## config.mk

```make
export PLATFORM = ihp-sg13g2
export DESIGN_NAME = vc_tdm_domain_arb
export DESIGN_NICKNAME = d
export VERILOG_FILES = /design/src/rtl/vc_tdm_domain_arb_pkg.sv /design/src/rtl/vc_EnResetReg.sv /design/src/rtl/vc_VariableArbChain.sv /design/src/rtl/vc_tdm_domain_arb.sv
export SDC_FILE = /design/constraint.sdc
export NUM_CORES = 1
export LEC_CHECK = 0
export ABC_CLOCK_PERIOD_IN_PS = 1250
export BUFFER_PORTS_ARGS = -buffer_cell sg13g2_buf_2
export CAP_MARGIN = 20
export CORE_MARGIN = 20
export CORE_UTILIZATION = 30
export CTS_CLUSTER_SIZE = 7
export DETAILED_ROUTE_END_ITERATION = 7
export GPL_ROUTABILITY_DRIVEN = 0
export HOLD_SLACK_MARGIN = 0.1
export SLEW_MARGIN = 0
export SYNTH_ARGS = -nofsm -noshare
export SYNTH_HDL_FRONTEND = slang
export SYNTH_SLANG_ARGS = --single-unit
export TNS_END_PERCENT = 1
```

## constraint.sdc

```tcl
create_clock -name clk -period 1.25 [get_ports clk]
set_input_delay 0.25 -clock clk [delete_from_list [all_inputs] [get_ports clk]]
set_output_delay 0.25 -clock clk [all_outputs]
set_load 0.02 [all_outputs]
```

## src/rtl/vc_tdm_domain_arb_pkg.sv

```systemverilog
// Shared definitions for the TDM domain arbiter.
//   state_t : arbiter FSM states (IDLE waits for an eligible request, BUSY holds a grant)
//   DOM_L / DOM_H : domain encodings used for cur_dom and the static domain map
package vc_tdm_domain_arb_pkg;

    typedef enum logic {
        IDLE = 1'b0,
        BUSY = 1'b1
    } state_t;

    localparam logic DOM_L = 1'b0;
    localparam logic DOM_H = 1'b1;

endpackage

```

## src/rtl/vc_EnResetReg.sv

```systemverilog
// Register with synchronous active-high reset and load enable.
//   clk, reset : clock and synchronous reset (loads p_reset_value)
//   en, d      : load d when en is high
//   q          : registered value
module vc_EnResetReg #(
    parameter int unsigned             p_nbits       = 1,
    parameter logic [p_nbits-1:0]      p_reset_value = '0
) (
    input  logic               clk,
    input  logic               reset,
    input  logic               en,
    input  logic [p_nbits-1:0] d,
    output logic [p_nbits-1:0] q
);

    always_ff @(posedge clk) begin
        if (reset) begin
            q <= p_reset_value;
        end else if (en) begin
            q <= d;
        end
    end

endmodule

```

## src/rtl/vc_VariableArbChain.sv

```systemverilog
// Variable-priority arbitration chain.
// Picks one requester, searching upward (with wrap) from the one-hot priority position.
//   kin    : kill-in; 1 suppresses every grant
//   prio   : one-hot, marks the highest-priority requester
//   reqs   : request vector
//   grants : one-hot/zero winner
//   kout   : 1 when a winner was produced
module vc_VariableArbChain #(
    parameter int unsigned p_num_reqs = 4
) (
    input  logic                  kin,
    input  logic [p_num_reqs-1:0] prio,
    input  logic [p_num_reqs-1:0] reqs,
    output logic [p_num_reqs-1:0] grants,
    output logic                  kout
);

    logic [2*p_num_reqs-1:0] prio2;
    logic [2*p_num_reqs-1:0] reqs2;
    logic [2*p_num_reqs-1:0] grants2;
    logic                    kill;

    assign prio2 = {{p_num_reqs{1'b0}}, prio};
    assign reqs2 = {reqs, reqs};

    // The request vector is doubled so the search can wrap past the top index.
    // Everything below the priority position starts killed; the priority
    // position re-arms the chain with kin, and the first request after it wins.
    always_comb begin
        grants2 = '0;
        kill    = 1'b1;
        for (int unsigned i = 0; i < 2 * p_num_reqs; i++) begin
            if (prio2[i]) begin
                kill = kin;
            end
            grants2[i] = ~kill & reqs2[i];
            kill       = kill | reqs2[i];
        end
    end

    assign grants = grants2[p_num_reqs-1:0] | grants2[2*p_num_reqs-1:p_num_reqs];
    assign kout   = |grants;

endmodule

```

## src/rtl/vc_tdm_domain_arb.sv

```systemverilog
// Time-division-multiplexed arbiter sharing one resource between two security
// domains. Slots of p_slot_len cycles alternate L/H unconditionally; inside the
// active slot, that domain's requesters are served round-robin.
//   clk, reset : clock, synchronous active-high reset
//   reqs       : level requests, held until granted
//   xact_done  : owner finished its transaction this cycle
//   grants     : registered one-hot/zero grant
//   cur_dom    : domain owning the current slot (0=L, 1=H)
//   slot_cnt   : cycle index within the current slot
//   abort      : 1-cycle pulse when a transaction is cut off at slot end
module vc_tdm_domain_arb
    import vc_tdm_domain_arb_pkg::*;
#(
    parameter int unsigned           p_num_reqs = 4,
    parameter logic [p_num_reqs-1:0] p_dom_mask = 4'b1100,
    parameter int unsigned           p_slot_len = 16,
    parameter int unsigned           p_max_xact = 4
) (
    input  logic                          clk,
    input  logic                          reset,
    input  logic [p_num_reqs-1:0]         reqs,
    input  logic                          xact_done,
    output logic [p_num_reqs-1:0]         grants,
    output logic                          cur_dom,
    output logic [$clog2(p_slot_len)-1:0] slot_cnt,
    output logic                          abort
);

    localparam int unsigned           c_cnt_w = $clog2(p_slot_len);
    localparam logic [c_cnt_w-1:0]    c_last  = c_cnt_w'(p_slot_len - 1);
    // Last slot index at which a full-length transaction still fits.
    localparam logic [c_cnt_w-1:0]    c_guard = c_cnt_w'(p_slot_len - p_max_xact - 1);
    localparam logic [p_num_reqs-1:0] c_one   = p_num_reqs'(1);
    // Lowest-index requester of each domain (isolate lowest set bit).
    localparam logic [p_num_reqs-1:0] c_pri_l_rst = ~p_dom_mask & (p_dom_mask + c_one);
    localparam logic [p_num_reqs-1:0] c_pri_h_rst = p_dom_mask & (~p_dom_mask + c_one);

    state_t                  state_q, state_d;
    logic [p_num_reqs-1:0]   grants_d;
    logic                    abort_d;
    logic                    issue;
    logic                    wrap;
    logic                    open_window;
    logic [p_num_reqs-1:0]   eligible;
    logic [p_num_reqs-1:0]   pri_l, pri_h, arb_prio;
    logic [p_num_reqs-1:0]   arb_grants;
    logic [p_num_reqs-1:0]   pri_next;
    logic                    arb_found;

    // Slot timer: free-running, never influenced by traffic.
    assign wrap = (slot_cnt == c_last);

    always_ff @(posedge clk) begin
        if (reset) begin
            slot_cnt <= '0;
            cur_dom  <= DOM_L;
        end else if (wrap) begin
            slot_cnt <= '0;
            cur_dom  <= ~cur_dom;
        end else begin
            slot_cnt <= slot_cnt + 1'b1;
        end
    end

    assign eligible    = reqs & ((cur_dom == DOM_H) ? p_dom_mask : ~p_dom_mask);
    assign open_window = (slot_cnt <= c_guard);
    assign arb_prio    = (cur_dom == DOM_H) ? pri_h : pri_l;

    vc_VariableArbChain #(
        .p_num_reqs (p_num_reqs)
    ) u_arb (
        .kin    (1'b0),
        .prio   (arb_prio),
        .reqs   (eligible),
        .grants (arb_grants),
        .kout   (arb_found)
    );

    // Winner moves to lowest priority: next priority is the winner rotated left.
    assign pri_next = {arb_grants[p_num_reqs-2:0], arb_grants[p_num_reqs-1]};

    vc_EnResetReg #(
        .p_nbits       (p_num_reqs),
        .p_reset_value (c_pri_l_rst)
    ) u_pri_l (
        .clk   (clk),
        .reset (reset),
        .en    (issue && (cur_dom == DOM_L)),
        .d     (pri_next),
        .q     (pri_l)
    );

    vc_EnResetReg #(
        .p_nbits       (p_num_reqs),
        .p_reset_value (c_pri_h_rst)
    ) u_pri_h (
        .clk   (clk),
        .reset (reset),
        .en    (issue && (cur_dom == DOM_H)),
        .d     (pri_next),
        .q     (pri_h)
    );

    always_comb begin
        state_d  = state_q;
        grants_d = grants;
        abort_d  = 1'b0;
        issue    = 1'b0;
        case (state_q)
            IDLE: begin
                if (arb_found && open_window) begin
                    issue    = 1'b1;
                    state_d  = BUSY;
                    grants_d = arb_grants;
                end
            end
            BUSY: begin
                // A completion in the wrap cycle takes precedence over abort.
                if (xact_done) begin
                    state_d  = IDLE;
                    grants_d = '0;
                end else if (wrap) begin
                    state_d  = IDLE;
                    grants_d = '0;
                    abort_d  = 1'b1;
                end
            end
            default: begin
                state_d  = IDLE;
                grants_d = '0;
            end
        endcase
    end

    always_ff @(posedge clk) begin
        if (reset) begin
            state_q <= IDLE;
            grants  <= '0;
            abort   <= 1'b0;
        end else begin
            state_q <= state_d;
            grants  <= grants_d;
            abort   <= abort_d;
        end
    end

endmodule

```

==> summary.md, run 1 <==
| Metric | Value |
|---|---|
| Crit end category | register |
| Most frequent cells in the layout | dfrbpq_1 (19), tiehi (19), buf_2 (18) |
| DP HPWL | 2496 um |
| Pwr Total | 0.001323 W |
| Rel. slew slack | 0.9079 |
| Initial core utilization | 0.3269 |
| H-tree Lvls | 2 |
| # hold bufs at CTS | 0 |
| Synthesized area per cell | 17.12 sq um |
| Detailed-route wire length | 3273 um |
| Crit path launch type | register |
| Initial DRT Pass Iterations | 4 |
| Share of post-route cells with drive strength above 1 | 0.1830 |
| Global-route wire length before repair | 5155 um |
| Sink Count | 19 |
| Max Slew Vio Count | 0 |
| Worst path slowest cell | dfrbpq_1 |
| Full die area | 13870 sq um |
| Fin worst setup slack | 0.1032 ns |
| GRT overflow | 0 |
| Status | complete, no violations |
| Multi-input logic area | 751.2 sq um |
| Antenna-violating nets left | 0 |
| Post-route DRC | 0 |
| Initial antenna violation count | 0 |
| Worst slew pin tran | 0.2310 ns |
| Mapped Area | 1814 sq um |
| Yosys warning count | 1 |
| Pre-CTS WS | -0.02945 ns |
| Critical path class | reg2reg |
| Maximum vdd drop | 3.660 mV |
| DR vias/cell | 5.438 |
| Fmax | 0.8720 GHz |
| Area Overhead vs Synth | 19.50% |
| Most common cell type on the critical path | nor4_2 |
| Clk Latency, worst-skew pair | 0.19 ns |
| Final Setup Violations | 0 |
| TritonCTS clock tree | done |
| Largest net degree at the start of global routing | 9 |
| Antenna Cells | 0 |
| Hold Violations, Final | 0 |
| Crit path cell chain | nor4_2 -> nor4_2 -> buf_2 -> nor3_1 -> a221oi_1 -> nand2b_1 -> o21ai_1 |
| N_taps | 0 |
| FP Rows | 19 |
| Lkg Pwr | 216.9 nW |
| Tmin final | 1.147 ns |
| Seq/Total Area, Yosys | 0.5130 |
| Fin crit share | 0.9174 |
| Cell count after synthesis | 106 |
| Port Buffers | 16 |
| MaxCap Viol Count | 0 |
| FF+latch area | 930.8 sq um |
| Die Ht | 117.8 um |
| Clock skew | 0.003790 ns |
| Die width | 117.8 um |
| I/O pin cnt | 17 |
| CP arrival | 1.21 ns |
| Clock buffer count from CTS | 5 |
| Core area | 5550 sq um |
| CP peak stage delay | 0.23 ns |
| FF+latch count, synth | 19 |
| Clk root buf | buf_4 |
| # fillers | 365 |
| Power Dens Cells | 610.1 nW/um^2 |
| Hold crit path type | in2reg |
| Initial detailed-routing violation count | 19 |
| Vias in the first global route | 853 |
| Crit-path max FO | 6 |
| Pins over their fanout limit | 0 |
| Library cells used by synthesis | 28 |
| GRT Resource Usage Total | 0.03515 |
| Clock buffer depth | 2 |
| DR vias | 832 |
| CP required | 1.31 ns |
| Clock slew at reported path FFs | 0.04 ns |
| DR WL/cell | 21.39 um |
| NumNets Final | 161 |
## routing by layer
| metal | routed length, um | part of all wire | up-vias | GRT usage |
|---|---|---|---|---|
| Metal4 | 115 | 0.035 | 0 | 0 |
| Metal1 | - | - | 456 | - |
| Metal5 | 0 | 0 | - | 0 |
| Metal3 | 1461 | 0.45 | 14 | 0.05777 |
| Metal2 | 1696 | 0.52 | 362 | 0.08635 |
## final timing paths
path,from,cells past startpoint,slack [ns],endpoint
hold / removal,xact_done,2,0.19,abort$_SDFF_PP0_
setup reg to reg,u_pri_l.q[1]$_SDFFE_PP0P_,7,0.10,grants[0]$_SDFFE_PP0P_
setup / recovery,u_pri_l.q[1]$_SDFFE_PP0P_,7,0.10,grants[0]$_SDFFE_PP0P_
hold reg to reg,u_pri_h.q[1]$_SDFFE_PP0P_,1,0.28,u_pri_h.q[1]$_SDFFE_PP0P_
## logic make-up (layout without fill, tap and decap cells)
family	after synthesis	count (layout)	synth area share
flops	19	19	0.5130
simple gates	43	43	0.2340
buf+inv	12	41	0.06900
xor+xnor	4	4	0.03200
compound gates	27	27	0.1479
other cells	1	19	0.004000
## worst max-delay path: cells and delay by family, from the launching register on
kind / cells / cell delay (ns)
flip-flops: 1 / 0.23
AO/OA/AOI/OAI: 2 / 0.28
AND/OR/NAND/NOR: 4 / 0.38
buffers and inverters: 1 / 0.14
## final cells by class
class,count,share of cell area
Clock buffer,5,0.03347
Clock inverter,1,0.002510
Sequential cell,19,0.4293
Timing Repair Buffer,26,0.1021
Multi-Input combinational cell,74,0.3464
Inverter,9,0.02259
Tie cell,19,0.06360
## power breakdown
| group | internal (W) | switching [W] |
|---|---|---|
| Sequential | 0.000856 | 0.0000247 |
| Combinational | 0.0000694 | 0.0000907 |
| Clock | 0.000149 | 0.000132 |
| Total | 0.00107 | 0.000248 |
## per-stage QoR
| step | setup TNS, ns | utilization | area (sq um) | instances | hold slack, ns |
|---|---|---|---|---|---|
| 5_1_grt | -0.009698 | 0.3907 | 2168 | 153 | 0.1843 |
| 2_1_floorplan | 0 | - | 1945 | 124 | 0.2552 |
| 4_1_cts | 0 | 0.3848 | 2136 | 149 | 0.1838 |
| 3_5_place_dp | -0.05908 | 0.3707 | 2058 | 143 | 0.2665 |
| 3_3_place_gp | 0 | 0.3707 | 2058 | 143 | 0.2653 |
| 6_report | 0 | 0.3907 | 2168 | 153 | 0.1946 |
## cells in the mapped netlist
master	instances	area, sq um
nor4_1	2	21.77
nor2b_1	3	27.22
inv_1	9	48.99
a22oi_1	3	32.55
and2_1	1	9.072
dfrbpq_1	19	930.8
a21o_1	2	25.40
nand4_1	3	32.66
nor2_1	11	79.83
xor2_1	3	43.55
buf_8	1	23.59
nand3b_1	3	38.10
a221oi_1	1	14.52
buf_16	1	45.36
buf_1	1	7.258
a21oi_2	1	14.52
nor3_1	3	27.22
tiehi	1	7.258
nand2b_2	1	14.52
or4_1	1	14.52
nand3_1	1	9.072
nand2_1	5	36.29
xnor2_1	1	14.52
a21oi_1	9	81.65
nor3_2	1	16.33
nand2b_1	6	54.43
o21ai_1	11	99.79
nor4_2	2	43.55
## state kept, by name, indices dropped and copies added (netlist names)
name	flops
abort	1
cur_dom	1
grants	4
slot_cnt	4
state_q	1
u_pri_h.q	4
u_pri_l.q	4
## repair_timing
action,in CTS,in global routing
setup buffers,0,4
hold endpoints to repair,0,0
setup endpoints to repair,0,4
gates resized for setup,0,1
(Power assumes the default switching activity.)
==> run 2: changes to the inputs <==
- CAP_MARGIN: 20 -> unset
- CTS_BUF_LIST: unset -> sg13g2_buf_16
==> summary.md, run 2 (synthesized netlist as in run 1, its figures left out) <==
| Metric | Value |
|---|---|
| Share of post-route cells with drive strength above 1 | 0.1908 (was 0.1830) |
| # fillers | 356 (was 365) |
| Multi-input logic area | 751.2 sq um (unchanged) |
| N_taps | 0 (unchanged) |
| DR WL/cell | 21.64 um (was 21.39 um) |
| Area Overhead vs Synth | 28.00% (was 19.50%) |
| CP startpoint | u_pri_l.q[1]$_SDFFE_PP0P_ (unchanged) |
| Setup TNS | 0 ns (unchanged) |
| Worst slew pin tran | 0.2365 ns (was 0.2310 ns) |
| DR vias | 843 (was 832) |
| Port Buffers | 16 (unchanged) |
| Worst path slowest cell | nor4_2 (was dfrbpq_1) |
| Most common cell type on the critical path | nor4_2 (unchanged) |
| Initial core utilization | 0.3269 (unchanged) |
| Pins over their fanout limit | 0 (unchanged) |
| Most frequent cells in the layout | dfrbpq_1 (19), tiehi (19), buf_2 (18) (unchanged) |
| CP Buf/Inv Count | 0 (was 1) |
| Post-route DRC | 0 (unchanged) |
| R2R Setup Slk | 0.09 ns (was 0.10 ns) |
| Antenna-violating nets left | 0 (unchanged) |
| GRT Resource Usage Total | 0.03478 (was 0.03515) |
| Status | complete, no violations (unchanged) |
| Clock buffer depth | 2 (unchanged) |
| TritonCTS clock tree | done (unchanged) |
| Metal2 WL | 1770 um (was 1696 um) |
| Fin crit share | 0.9250 (was 0.9174) |
| CP arrival | 1.16 ns (was 1.21 ns) |
| DR vias/cell | 5.546 (was 5.438) |
| Global-route wire length before repair | 5227 um (was 5155 um) |
| Crit path max-delay family | simple AND/OR/NAND/NOR gates (unchanged) |
| Tmin final | 1.156 ns (was 1.147 ns) |
| Max Slew Vio Count | 0 (unchanged) |
| Power Dens Cells | 786.6 nW/um^2 (was 610.1 nW/um^2) |
| Fmax | 0.8649 GHz (was 0.8720 GHz) |
| Capturing point of the worst reg2reg path | grants[0]$_SDFFE_PP0P_ (unchanged) |
| GRT overflow | 0 (unchanged) |
| Clk root buf | buf_16 (was buf_4) |
| NumNets Final | 160 (was 161) |
| Crit-path max FO | 4 (was 6) |
| Clock skew | 0.0009241 ns (was 0.003790 ns) |
| Clk Latency, worst-skew pair | 0.13 ns (was 0.19 ns) |
| Hold Violations, Final | 0 (unchanged) |
| Crit path launch type | register (unchanged) |
| MaxCap Viol Count | 0 (unchanged) |
| Die Ht | 117.8 um (unchanged) |
| Largest net degree at the start of global routing | 9 (unchanged) |
| FP Rows | 19 (unchanged) |
| CP peak stage delay | 0.24 ns (was 0.23 ns) |
| Final Setup Violations | 0 (unchanged) |
| CP Depth | 6 (was 7) |
| I/O pin cnt | 17 (unchanged) |
| Die width | 117.8 um (unchanged) |
| Vias in the first global route | 862 (was 853) |
| Full die area | 13870 sq um (unchanged) |
| Maximum vdd drop | 3.907 mV (was 3.660 mV) |
| Core area | 5550 sq um (unchanged) |
| Crit path cell chain | nor4_2 -> nor4_2 -> nor3_1 -> a221oi_1 -> nand2b_1 -> o21ai_1 (was nor4_2 -> nor4_2 -> buf_2 -> nor3_1 -> a221oi_1 -> nand2b_1 -> o21ai_1) |
| Sink Count | 19 (unchanged) |
| H-tree Lvls | 2 (unchanged) |
| CP required | 1.26 ns (was 1.31 ns) |
| Length of routed Metal3 wiring | 1483 um (was 1461 um) |
| Lkg Pwr | 212.4 nW (was 216.9 nW) |
| Worst r2r src | u_pri_l.q[1]$_SDFFE_PP0P_ (unchanged) |
| Placed cells | 143 (unchanged) |
| Initial detailed-routing violation count | 41 (was 19) |
| Critical path class | reg2reg (unchanged) |
| DP HPWL | 2496 um (unchanged) |
| Hold crit path type | in2reg (unchanged) |
| Clock buffer count from CTS | 5 (unchanged) |
| Rel. slew slack | 0.9057 (was 0.9079) |
| Initial antenna violation count | 0 (unchanged) |
| Metal4 WL | 35 um (was 115 um) |
| R2R depth | 6 (was 7) |
| Non-filler instance count after layout | 152 (was 153) |
| Antenna Cells | 0 (unchanged) |
| Initial DRT Pass Iterations | 4 (unchanged) |
| FF+latch area | 930.8 sq um (unchanged) |
| Clock slew at reported path FFs | 0.02 ns (was 0.04 ns) |
| Crit end category | register (unchanged) |
| Critical Path End | grants[0]$_SDFFE_PP0P_ (unchanged) |
| Detailed-route wire length | 3290 um (was 3273 um) |
[run 2: cell count changes in the layout (fill, tap and decap cells not counted)]
cell / previous run / this run
buf_16: 0 / 5
buf_4: 5 / 1
buf_1: 8 / 6
[run 2: per-layer routing]
metal   track usage  part of all wire  up-vias
Metal3      0.05751              0.45       14
Metal5            0                 0        -
Metal2      0.08498              0.54      375
Metal1            -                 -      454
Metal4            0             0.011        0
[run 2: final cells by class]
class / count / area share
clock inverter: 1 / 0.002344
tie: 19 / 0.05938
clock buffer: 5 / 0.09766
sequential: 19 / 0.4008
multi-input combinational: 74 / 0.3234
timing repair buffer: 25 / 0.09531
inverter: 9 / 0.02109
[run 2: repair_timing]
item | 4_1_cts | 5_1_grt
setup buffers | 0 | 3
hold buffers | 0 | 0
gates resized for setup | 0 | 1
endpoints found under the setup margin | 0 | 4
[run 2: worst min-delay path by stage]
stage | startpoint | end | slack (ns) | cells past startpoint
finish | xact_done | abort$_SDFF_PP0_ | 0.25 | 2
global route | xact_done | abort$_SDFF_PP0_ | 0.26 | 2
CTS | xact_done | abort$_SDFF_PP0_ | 0.25 | 2
detailed placement | u_pri_h.q[1]$_SDFFE_PP0P_ | u_pri_h.q[1]$_SDFFE_PP0P_ | 0.27 | 1
global placement | u_pri_h.q[1]$_SDFFE_PP0P_ | u_pri_h.q[1]$_SDFFE_PP0P_ | 0.27 | 1
floorplan | u_pri_h.q[1]$_SDFFE_PP0P_ | u_pri_h.q[1]$_SDFFE_PP0P_ | 0.26 | 1
[run 2: worst register-to-register path: cells and delay by family, from the launching register on]
family	cells	stage delay (ns)
compound gates	2	0.29
simple gates	4	0.52
flops	1	0.22
[run 2: power breakdown]
group | internal (W) | switching (W)
sequential | 0.000860 | 0.0000248
clock | 0.000583 | 0.000196
combinational | 0.0000713 | 0.0000916
total | 0.00151 | 0.000312
[run 2: through the flow]
| stage | power (W) | area (sq um) | hold slack [ns] | utilization | setup slack (ns) |
|---|---|---|---|---|---|
| after global placement | 0.001037 | 2058 | 0.2653 | 0.3707 | 0.007705 |
| after CTS | 0.001831 | 2290 | 0.2476 | 0.4126 | 0.08075 |
| after floorplan | 0.0009925 | 1945 | 0.2552 | - | 0.1351 |
| after global routing | 0.001881 | 2322 | 0.2558 | 0.4184 | -0.002489 |
| after detailed placement | 0.001041 | 2058 | 0.2665 | 0.3707 | -0.02945 |
| final | 0.001827 | 2322 | 0.2528 | 0.4184 | 0.09373 |
==> run 3: changes to the inputs <==
- CORE_MARGIN: 20 -> 22
==> summary.md, run 3 (synthesized netlist as in run 1, its figures left out) <==
| Metric | Value |
|---|---|
| TritonCTS clock tree | done (unchanged) |
| Metal4 WL | 25 um (was 35 um) |
| Power Dens Cells | 791.3 nW/um^2 (was 786.6 nW/um^2) |
| Crit path launch type | register (unchanged) |
| Initial detailed-routing violation count | 48 (was 41) |
| Largest net degree at the start of global routing | 9 (unchanged) |
| Initial core utilization | 0.3106 (was 0.3269) |
| Pwr Total | 0.001808 W (was 0.001827 W) |
| CP arrival | 1.17 ns (was 1.16 ns) |
| Hold Violations, Final | 0 (unchanged) |
| Placed cells | 142 (was 143) |
| Post-Place Cell Area | 2050 sq um (was 2058 sq um) |
| Clk root buf | buf_16 (unchanged) |
| Int Power | 0.001507 W (was 0.001515 W) |
| Area Overhead vs Synth | 25.90% (was 28.00%) |
| Post-CTS setup buffer count | 0 (unchanged) |
| Vias in the first global route | 822 (was 862) |
| Die Ht | 121.8 um (was 117.8 um) |
| GRT overflow | 0 (unchanged) |
| Die width | 121.8 um (was 117.8 um) |
| Status | complete, no violations (unchanged) |
| Clk Latency, worst-skew pair | 0.13 ns (about the same) |
| Most frequent cells in the layout | dfrbpq_1 (19), tiehi (19), buf_2 (17) (was dfrbpq_1 (19), tiehi (19), buf_2 (18)) |
| Post-route DRC | 0 (unchanged) |
| Global-route wire length before repair | 4888 um (was 5227 um) |
| DR vias | 794 (was 843) |
| Antenna-violating nets left | 0 (unchanged) |
| Sw power | 0.0003005 W (was 0.0003120 W) |
| Clock buffer count from CTS | 5 (unchanged) |
| Clock skew | 0.001273 ns (was 0.0009241 ns) |
| Layout Utilization | 0.3910 (was 0.4184) |
| Crit end category | register (unchanged) |
| Rel. slew slack | 0.8913 (was 0.9057) |
| DP HPWL | 2605 um (was 2496 um) |
| Pre-CTS WS | -0.02653 ns (was -0.02945 ns) |
| Core area | 5842 sq um (was 5550 sq um) |
| Maximum vdd drop | 2.197 mV (was 3.907 mV) |
| Clock slew at reported path FFs | 0.02 ns (about the same) |
| Critical path class | reg2reg (unchanged) |
| CP required | 1.25 ns (was 1.26 ns) |
| Non-filler instance count after layout | 148 (was 152) |
| Crit-path max FO | 7 (was 4) |
| Share of post-route cells with drive strength above 1 | 0.1824 (was 0.1908) |
| Final Instance Area | 2284 sq um (was 2322 sq um) |
| Antenna Cells | 0 (unchanged) |
| DR WL/cell | 20.78 um (was 21.64 um) |
| Flop pwr share | 0.489 (was 0.484) |
| Sink Count | 19 (unchanged) |
| RSZ-0062 raised after global routing | false |
| Worst slew pin tran | 0.2725 ns (was 0.2365 ns) |
| Tmin final | 1.167 ns (was 1.156 ns) |
| FP Rows | 20 (was 19) |
| Lkg Pwr | 233.0 nW (was 212.4 nW) |
| Length of routed Metal3 wiring | 1379 um (was 1483 um) |
| MaxCap Viol Count | 0 (unchanged) |
| R2R Setup Slk | 0.08 ns (was 0.09 ns) |
| Initial DRT Pass Iterations | 4 (unchanged) |
| I/O pin cnt | 17 (unchanged) |
| # hold bufs at CTS | 0 (unchanged) |
| Fmax | 0.8570 GHz (was 0.8649 GHz) |
| Pins over their fanout limit | 0 (unchanged) |
| Metal2 WL | 1670 um (was 1770 um) |
| Port Buffers | 16 (unchanged) |
| NumNets Final | 156 (was 160) |
| Detailed-route wire length | 3075 um (was 3290 um) |
| Max Slew Vio Count | 0 (unchanged) |
| Full die area | 14830 sq um (was 13870 sq um) |
| Sw Share | 0.1663 (was 0.1708) |
| Gate power share | 0.083 (was 0.089) |
| Fin crit share | 0.9335 (was 0.9250) |
| N_taps | 0 (unchanged) |
| Initial antenna violation count | 0 (unchanged) |
| GRT Resource Usage Total | 0.03080 (was 0.03478) |
| H-tree Lvls | 2 (unchanged) |
| Clock buffer depth | 2 (unchanged) |
| Hold crit path type | in2reg (unchanged) |
| DR vias/cell | 5.365 (was 5.546) |
| Fin worst setup slack | 0.08317 ns (was 0.09373 ns) |
| Clock network power share | 0.428 (was 0.427) |
| Final Setup Violations | 0 (unchanged) |
run 3: cell types whose count changed in the layout (fill, tap and decap cells not counted):
cell,before,now
buf_1,6,4
buf_2,18,17
buf_4,1,0
run 3: worst paths after layout:
check | endpoint | from | cells after the start
min reg2reg | u_pri_h.q[1]$_SDFFE_PP0P_ | u_pri_h.q[1]$_SDFFE_PP0P_ | 1
min | abort$_SDFF_PP0_ | xact_done | 2
max | grants[3]$_SDFFE_PP0P_ | cur_dom$_SDFFE_PP0P_ | 6
max reg2reg | grants[3]$_SDFFE_PP0P_ | cur_dom$_SDFFE_PP0P_ | 6
run 3: power groups by stage:
stage	logic, W	registers, W	clock network [W]
after global placement	0.000148	0.000888	0
final	0.000150	0.000883	0.000774
after global routing	0.000168	0.000887	0.000809
after detailed placement	0.000150	0.000889	0
after CTS	0.000150	0.000884	0.000787
after floorplan	0.000100	0.000892	0
run 3: cell type report:
type | instances | area [sq um]
tie cells | 19 | 137.9
multi-input cells | 74 | 751.2
clock inverters | 1 | 5.443
inverters | 9 | 48.99
repair buffers | 21 | 183.3
flip-flops and latches | 19 | 930.8
fillers | 379 | 3558
clock buffers | 5 | 226.8
run 3: metal layers:
layer | part of all wire | vias to the layer above | track usage
Metal1 | - | 452 | -
Metal2 | 0.54 | 336 | 0.07899
Metal3 | 0.45 | 6 | 0.04817
Metal4 | 0.0081 | 0 | 0
Metal5 | 0 | - | 0
run 3: critical path, stage by stage, from the launching register on:
cell,delay (ns)
dfrbpq_1,0.25
nor2_1,0.08
a22oi_1,0.17
a21oi_2,0.14
nor3_2,0.14
nand4_1,0.17
o21ai_1,0.10
run 3: repair_timing:
action                     in CTS  in global routing
hold endpoints to repair        0                  0
setup endpoints to repair       0                  3
gates resized for setup         0                  1
run 3: stage by stage:
step	setup TNS, ns	hold WS (ns)
after floorplan	0	0.2552
after detailed placement	-0.06473	0.2743
after global placement	0	0.2704
after CTS	0	0.2553
after global routing	0	0.2621
final	0	0.2563
